### src/rtl/upe_abs_sched.sv
// Round-robin scheduler that shares one absolute-value unit among NREQ requesters.
// Define UPE_ABS_SCHED_SATURATE_EN to clamp |most-negative| to the largest positive value instead of wrapping.
module upe_abs_sched #(
  parameter int WIDTH = 32,
  parameter int NREQ  = 4
) (
  input  logic                      clk,
  input  logic                      rst_n,
  input  logic [NREQ-1:0]           req_valid,
  input  logic [NREQ*WIDTH-1:0]     req_data,
  output logic [NREQ-1:0]           req_ready,
  output logic                      out_valid,
  input  logic                      out_ready,
  output logic [WIDTH-1:0]          out_data,
  output logic                      out_sign,
  output logic [$clog2(NREQ)-1:0]   out_id,
  output logic                      out_ovf,
  output logic [1:0]                dbg_state
);
  localparam int IDW = $clog2(NREQ);

  // Handshake: req_ready[i] is a one-cycle accept pulse, combinational in IDLE;
  // the operand is taken on that same edge. out_valid holds with stable payload
  // until a rising edge samples out_ready high.
  typedef enum logic [1:0] {
    S_IDLE = 2'd0,
    S_CALC = 2'd1,
    S_HOLD = 2'd2
  } state_t;

  state_t           r_state;
  state_t           w_next;
  logic [IDW-1:0]   r_rr_ptr;
  logic [WIDTH-1:0] r_opd;
  logic [IDW-1:0]   r_id;
  logic [WIDTH-1:0] r_out_data;
  logic             r_out_sign;
  logic [IDW-1:0]   r_out_id;
  logic             r_out_ovf;

  logic             w_found;
  logic [IDW-1:0]   w_gnt_idx;
  logic [IDW-1:0]   w_cand;
  logic             w_grant;
  logic [WIDTH-1:0] w_opd_sel;
  logic             w_sign;
  logic             w_ovf;
  logic [WIDTH-1:0] w_neg;
  logic [WIDTH-1:0] w_abs;
  logic [WIDTH-1:0] w_res;

  // First valid requester at or after the pointer; power-of-two NREQ wraps by truncation.
  always_comb begin
    w_found   = 1'b0;
    w_gnt_idx = '0;
    w_cand    = '0;
    for (int k = 0; k < NREQ; k++) begin
      w_cand = r_rr_ptr + IDW'(k);
      if (!w_found && req_valid[w_cand]) begin
        w_found   = 1'b1;
        w_gnt_idx = w_cand;
      end
    end
  end

  always_comb begin
    w_next    = r_state;
    req_ready = '0;
    w_grant   = 1'b0;
    case (r_state)
      S_IDLE: begin
        if (rst_n && w_found) begin
          w_grant              = 1'b1;
          req_ready[w_gnt_idx] = 1'b1;
          w_next               = S_CALC;
        end
      end
      S_CALC:  w_next = S_HOLD;
      S_HOLD:  if (out_ready) w_next = S_IDLE;
      default: w_next = S_IDLE;
    endcase
  end

  assign w_opd_sel = req_data[w_gnt_idx*WIDTH +: WIDTH];
  assign w_sign    = r_opd[WIDTH-1];
  assign w_ovf     = w_sign && (r_opd[WIDTH-2:0] == '0);
  assign w_neg     = -r_opd;
  assign w_abs     = w_sign ? w_neg : r_opd;
`ifdef UPE_ABS_SCHED_SATURATE_EN
  assign w_res     = w_ovf ? {1'b0, {(WIDTH-1){1'b1}}} : w_abs;
`else
  assign w_res     = w_abs;
`endif

  always_ff @(posedge clk or negedge rst_n) begin
    if (!rst_n) begin
      r_state    <= S_IDLE;
      r_rr_ptr   <= '0;
      r_opd      <= '0;
      r_id       <= '0;
      r_out_data <= '0;
      r_out_sign <= 1'b0;
      r_out_id   <= '0;
      r_out_ovf  <= 1'b0;
    end else begin
      r_state <= w_next;
      if (w_grant) begin
        r_opd    <= w_opd_sel;
        r_id     <= w_gnt_idx;
        r_rr_ptr <= w_gnt_idx + IDW'(1);
      end
      if (r_state == S_CALC) begin
        r_out_data <= w_res;
        r_out_sign <= w_sign;
        r_out_id   <= r_id;
        r_out_ovf  <= w_ovf;
      end
    end
  end

  assign out_valid = (r_state == S_HOLD);
  assign out_data  = r_out_data;
  assign out_sign  = r_out_sign;
  assign out_id    = r_out_id;
  assign out_ovf   = r_out_ovf;
  assign dbg_state = r_state;
endmodule

### config.mk
export PLATFORM = asap7
export DESIGN_NAME = upe_abs_sched
export DESIGN_NICKNAME = d
export VERILOG_FILES = /design/src/rtl/upe_abs_sched.sv
export SDC_FILE = /design/constraint.sdc
export NUM_CORES = 1
export LEC_CHECK = 0
export BUFFER_PORTS_ARGS = -buffer_cell BUFx2_ASAP7_75t_R
export CAP_MARGIN = 10
export CORE_UTILIZATION = 42
export CORNER = BC
export DETAILED_ROUTE_END_ITERATION = 10
export GPL_TIMING_DRIVEN = 1
export HOLD_SLACK_MARGIN = 10.0
export PLACE_DENSITY = 0.68
export SYNTH_ARGS = -nofsm -noshare
export SYNTH_HDL_FRONTEND = slang
export SYNTH_SLANG_ARGS = --single-unit
### constraint.sdc
# times in ps, capacitances in fF
create_clock -name clk -period 230 [get_ports clk]
set_input_delay 0 -clock clk [delete_from_list [all_inputs] [get_ports clk]]
set_output_delay 0 -clock clk [all_outputs]
set_load 2 [all_outputs]
# ---- Word level (Yosys, flattened, before mapping)
# Index checks and enable logic that the tools add are counted.
dict set report totals {
  regBits 74
  in_bits 135
  output_inout_bits 43
  elab_cells 62
}
dict set report op_classes {
  add_sub_neg 5
  magnitude_cmp 6
  eq_ne 4
  n_shift 1
  n_mux 26
  reduce_logical 12
}
# operator count
set op_table {}
lappend op_table {{variable part select 128 x 8 -> 32 bit} 1}
lappend op_table {{two-way mux 32 bit} 1}
lappend op_table {{negation 32 bit} 1}
lappend op_table {{zero test 31 bit} 1}
lappend op_table {{< comparator 2 x 3 -> 1 bit (second input constant)} 5}
lappend op_table {{two-way mux 2 bit} 6}
lappend op_table {{two-way mux 1 bit} 11}
lappend op_table {{binary-select mux 1 bit (select 2 bit)} 4}
lappend op_table {{two-way mux 4 bit} 2}
lappend op_table {{logical AND 1 bit} 6}
lappend op_table {{case mux 2 bit (3 select lines)} 1}
lappend op_table {{adder 2 x 1 -> 2 bit (second input constant)} 2}
lappend op_table {{adder 2 bit (second input constant)} 2}
lappend op_table {{zero test 1 bit} 3}
lappend op_table {{demux 1 bit (select 2 bit)} 1}
lappend op_table {{== test 2 x 1 -> 1 bit (second input constant)} 1}
lappend op_table {{== test 2 bit (second input constant)} 1}
lappend op_table {{>= comparator 2 x 1 -> 1 bit (second input constant)} 1}
lappend op_table {{zero test 2 bit} 1}
lappend op_table {{!= test 2 x 1 -> 1 bit (second input constant)} 1}
lappend op_table {{!= test 2 bit (second input constant)} 1}
lappend op_table {{AND reduction 2 bit} 1}

# ---- Longest topological paths before layout
dict set report logic_depth {
  ltp_word 18
  ltp_mapped 8
  ltp_nobuf 6
}

# ---- Least setup slack after synthesis
# Ideal clock, no wire load.
dict set report synth_path {
  kind {register to register}
  start {register r_rr_ptr[1]}
  end {register r_opd[7]}
  setup_ps 5.9
  arrival_ps 201.9
  required_ps 224.1
  slack_ps 22.2
  path_stages_with_launch 8
  path_buffers 2
  cell_sequence {DFFASRHQNx1 -> INVx1 -> AOI221x1 -> BUFx2 -> BUFx2 -> OA211x2 -> AO21x1 -> AO222x2}
}
dict set report synth_between {
  elab_chain_cells 15
}
# item line
set synth_lines {}
lappend synth_lines {{from (decl)} 33} ;# logic [IDW-1:0] r_rr_ptr;
lappend synth_lines {{from (signal assigned)} 110} ;# r_rr_ptr <= w_gnt_idx + IDW'(1);
lappend synth_lines {{branches (longest 15 deep; another with adder 2 x 1 -> 2 bit)} -}
lappend synth_lines {{to (signal assigned)} 108} ;# r_opd <= w_opd_sel;
lappend synth_lines {{to (decl)} 34} ;# logic [WIDTH-1:0] r_opd;
# Parallel ways; which one is timed is not known. The select of a mux whose other input is x is not followed.
# A chain may end at the register's enable or synchronous reset.

# ---- Worst setup path in the final report
dict set report layout_path {
  start {register r_rr_ptr[0]}
  end {register r_opd[13]}
}
# The elaborated chain is that of the path after synthesis.

==> qor.txt <==
Routability cong. -> 0.557
Share of layout cells above drive strength 1 -> 61.0%
Clock Sinks -> 73
Setup TNS Final -> -0.0853 ps
Asr flop ratio synth -> 100%
Max-cap viol count -> 0
Netlist cell types -> 33
Initial Util -> 43.3%
M3 routed WL -> 1210 um
Seq/Total Area, Yosys -> 35.8%
Routed len/inst -> 2.05 um
Row cnt -> 49
Critical Path RT -> 273 ps
CP Data Arrival Time -> 274 ps
Inserted Clock Buffers -> 9
Reg2reg end -> r_opd[13]
Leak -> 61.9 nW
Commonest non-fill, non-tap cells in the layout -> BUFx2 (426), AO21x1 (80), DFFASRHQNx1 (73), TIEHIx1 (73), INVx1 (65)
Worst setup SP type -> flop
Detailed Place HPWL -> 1700 um
Fmax achieved -> 4350 MHz
Sequential share of power -> 25.7%
Die width -> 15.6 um
Gate Count Post-Synth -> 575
Worst vdd ir -> 11.8 mV
Final worst setup slack -> -0.0853 ps
Worst setup path endpoint -> r_opd[13]
CTS tree -> done
Clock share of power -> 9.1%
Post-Place Cells -> 904
Clock Path Buffers -> 2
Number of I/O port buffers -> 177
Post-layout util -> 64.9%
Failing checks -> setup timing
First-pass DRT Iterations -> 4
Run status -> finished, violations left
Delay-heaviest family, CP -> compound AO/OA/AOI/OAI gates
Worst Setup SP -> r_rr_ptr[0]
CP Class -> reg -> reg
DRC -> 0
FF-to-FF Start -> r_rr_ptr[0]
GRT Residual Overflow -> 0
Largest net degree at the start of global routing -> 74
Tot GR Track Use -> 11.4%
Number of global-route vias before repair -> 7,338
N_diodes -> 0
Die area -> 242 um^2
Internal power -> 2.37 mW
Fin Hold WS -> 12.9 ps
Cell area after synthesis -> 77.3 um^2
Crit share post-route -> 100%
Area Overhead vs Synth -> 50.1%
Via-per-instance ratio -> 6.94
Filler instances -> 895
WL final -> 2410 um
M4 routed WL -> 281 um
Final setup vio count -> 1
Worst-path maximum fanout -> 23
Placed Area -> 95.5 um^2
Reg-to-reg setup timing slack -> -0.09 ps
Wl on M2 -> 782 um
Pwr dens -> 33,400 nW/um^2
Ys flop type -> DFFASRHQNx1
Warnings from Yosys -> 1
Syn_area_per_cell -> 0.134 um^2
H-tree depth -> 3
IO Count -> 178
Critical Path End Type -> flop
Tmin final -> 230 ps
Most common cell after layout, fill and taps aside -> BUFx2
Crit path cell chain -> AOI221x1 -> BUFx3 -> OA211x2 -> AO21x1 -> BUFx2 -> OA222x2
Rel. slew slack -> 16.2%
Stages on the worst setup path -> 6
Clock Skews -> 3.49 ps
Final slew viol count -> 0
R2R depth -> 6
Final Hold Viols -> 0
First-pass GRT wire length -> 3590 um
Via count -> 8,135
DRT antenna net count -> 0
CP peak stage delay -> 60 ps
Class of the worst hold path -> in -> reg
Sw Pwr -> 1.51 mW
Die Ht -> 15.6 um
Tightest Pin Transition -> 268 ps
Starting DRC count in detailed routing -> 278
Worst Path Buf+Inv -> 2
Register bit total from synthesis -> 73
Slowest cell on crit path -> DFFASRHQNx1
Final Cell Area -> 116 um^2
Combinational power share -> 65.2%
Core Area -> 179 um^2
Sw Share -> 39.0%
Clock latency on the worst-skew pair -> 48 ps
Clock Root Buffer -> BUFx4
RSZ-0062 raised after global routing -> true
Nets -> 1,205
Final Non-Filler Cells -> 1,173
Clock-pin slew on the worst setup and hold paths -> 20 ps
[power groups by stage]
stage	Clock (mW)	Sequential [mW]	Combinational [mW]
floorplan	0	0.991	1.82
CTS	0.353	0.998	2.45
finish	0.353	0.998	2.53
global placement	0	1.01	2.23
detailed placement	0	1.01	2.25
global route	0.368	1.01	2.62
[through the flow]
step / power (mW) / setup slack (ps)
2_1_floorplan: 2.81 / 22.2
3_3_place_gp: 3.23 / 14.9
3_5_place_dp: 3.26 / 13.4
4_1_cts: 3.80 / 3.05
5_1_grt: 4.00 / -2.90
6_report: 3.88 / -0.0853
[worst min path at each step]
| stage | to | cells after the start | start | slack [ps] |
|---|---|---|---|---|
| final | r_opd[19] | 6 | req_data[19] | 13 |
| after global routing | r_opd[7] | 5 | req_data[39] | 11 |
| after CTS | r_opd[5] | 3 | req_data[5] | -20 |
| after detailed placement | dbg_state[1] | 3 | out_ready | 19 |
| after global placement | dbg_state[1] | 3 | out_ready | 19 |
| after floorplan | dbg_state[0] | 0 | rst_n | -17 |
[cells by family after synthesis]
family                 count (synthesis)  synth area share (%)
flip-flops                            73                  35.8
AND/OR/NAND/NOR                      140                  17.1
other                                  1                0.0566
buffers and inverters                122                  9.23
AO/OA/AOI/OAI                        216                  33.0
XOR/XNOR                              23                  4.81
[registers in the layout, indices dropped and copies added, names as in the netlist]
signal,flops
out_sign,1
r_rr_ptr,2
dbg_state,2
out_id,2
out_data,32
r_opd,32
r_id,2
[tightest hold or removal path, stage by stage]
cell	delay, ps
BUFx2	11
BUFx2	13
BUFx2	12
AND4x1	10
BUFx2	13
AO211x2	14
[per-layer routing]
layer	track usage [%]	up-vias	part of all wire, %
M7	0	-	0
M6	0	0	0
M5	4.50	0	5.6
M4	3.51	129	12
M1	-	3027	-
M3	22.7	707	50
M2	25.1	4272	32
[timing repair]
item / 4_1_cts / 5_1_grt
endpoints found under the setup margin: 3 / 23
setup buffers: 2 / 1
cloned: 1 / 1
gates resized for setup: 2 / 2
hold endpoints to repair: 108 / 14
pin swaps: 2 / 2
hold buffers: 187 / 61
[cells in the mapped netlist (8+ instances only)]
cell type | n | area share, %
AND2x2 | 36 | 4.1
AND3x1 | 13 | 1.5
AND4x1 | 44 | 5.8
AO21x1 | 80 | 9.1
AO31x2 | 9 | 2.7
AO32x1 | 8 | 1.2
BUFx2 | 50 | 4.7
DFFASRHQNx1 | 73 | 36
INVx1 | 65 | 3.7
NOR2x1 | 11 | 1.2
OA211x2 | 61 | 9.2
OA21x2 | 19 | 2.5
OA222x2 | 13 | 2.9
OAI21x1 | 11 | 1.7
OR3x1 | 11 | 1.2
OR4x1 | 11 | 1.5
XNOR2x2 | 17 | 3.5
[final cells by class]
cell class / count / area (um^2) / share of cell area (%)
inverter: 66 / 2.92 / 2.51
timing repair buffer: 467 / 34.9 / 30.1
tap: 98 / 2.86 / 2.46
clock inverter: 5 / 0.437 / 0.377
tie: 73 / 3.19 / 2.75
clock buffer: 11 / 1.39 / 1.19
sequential: 73 / 27.7 / 23.9
multi-input combinational: 380 / 42.6 / 36.7
Note: power is estimated with default switching activity, not from simulation.
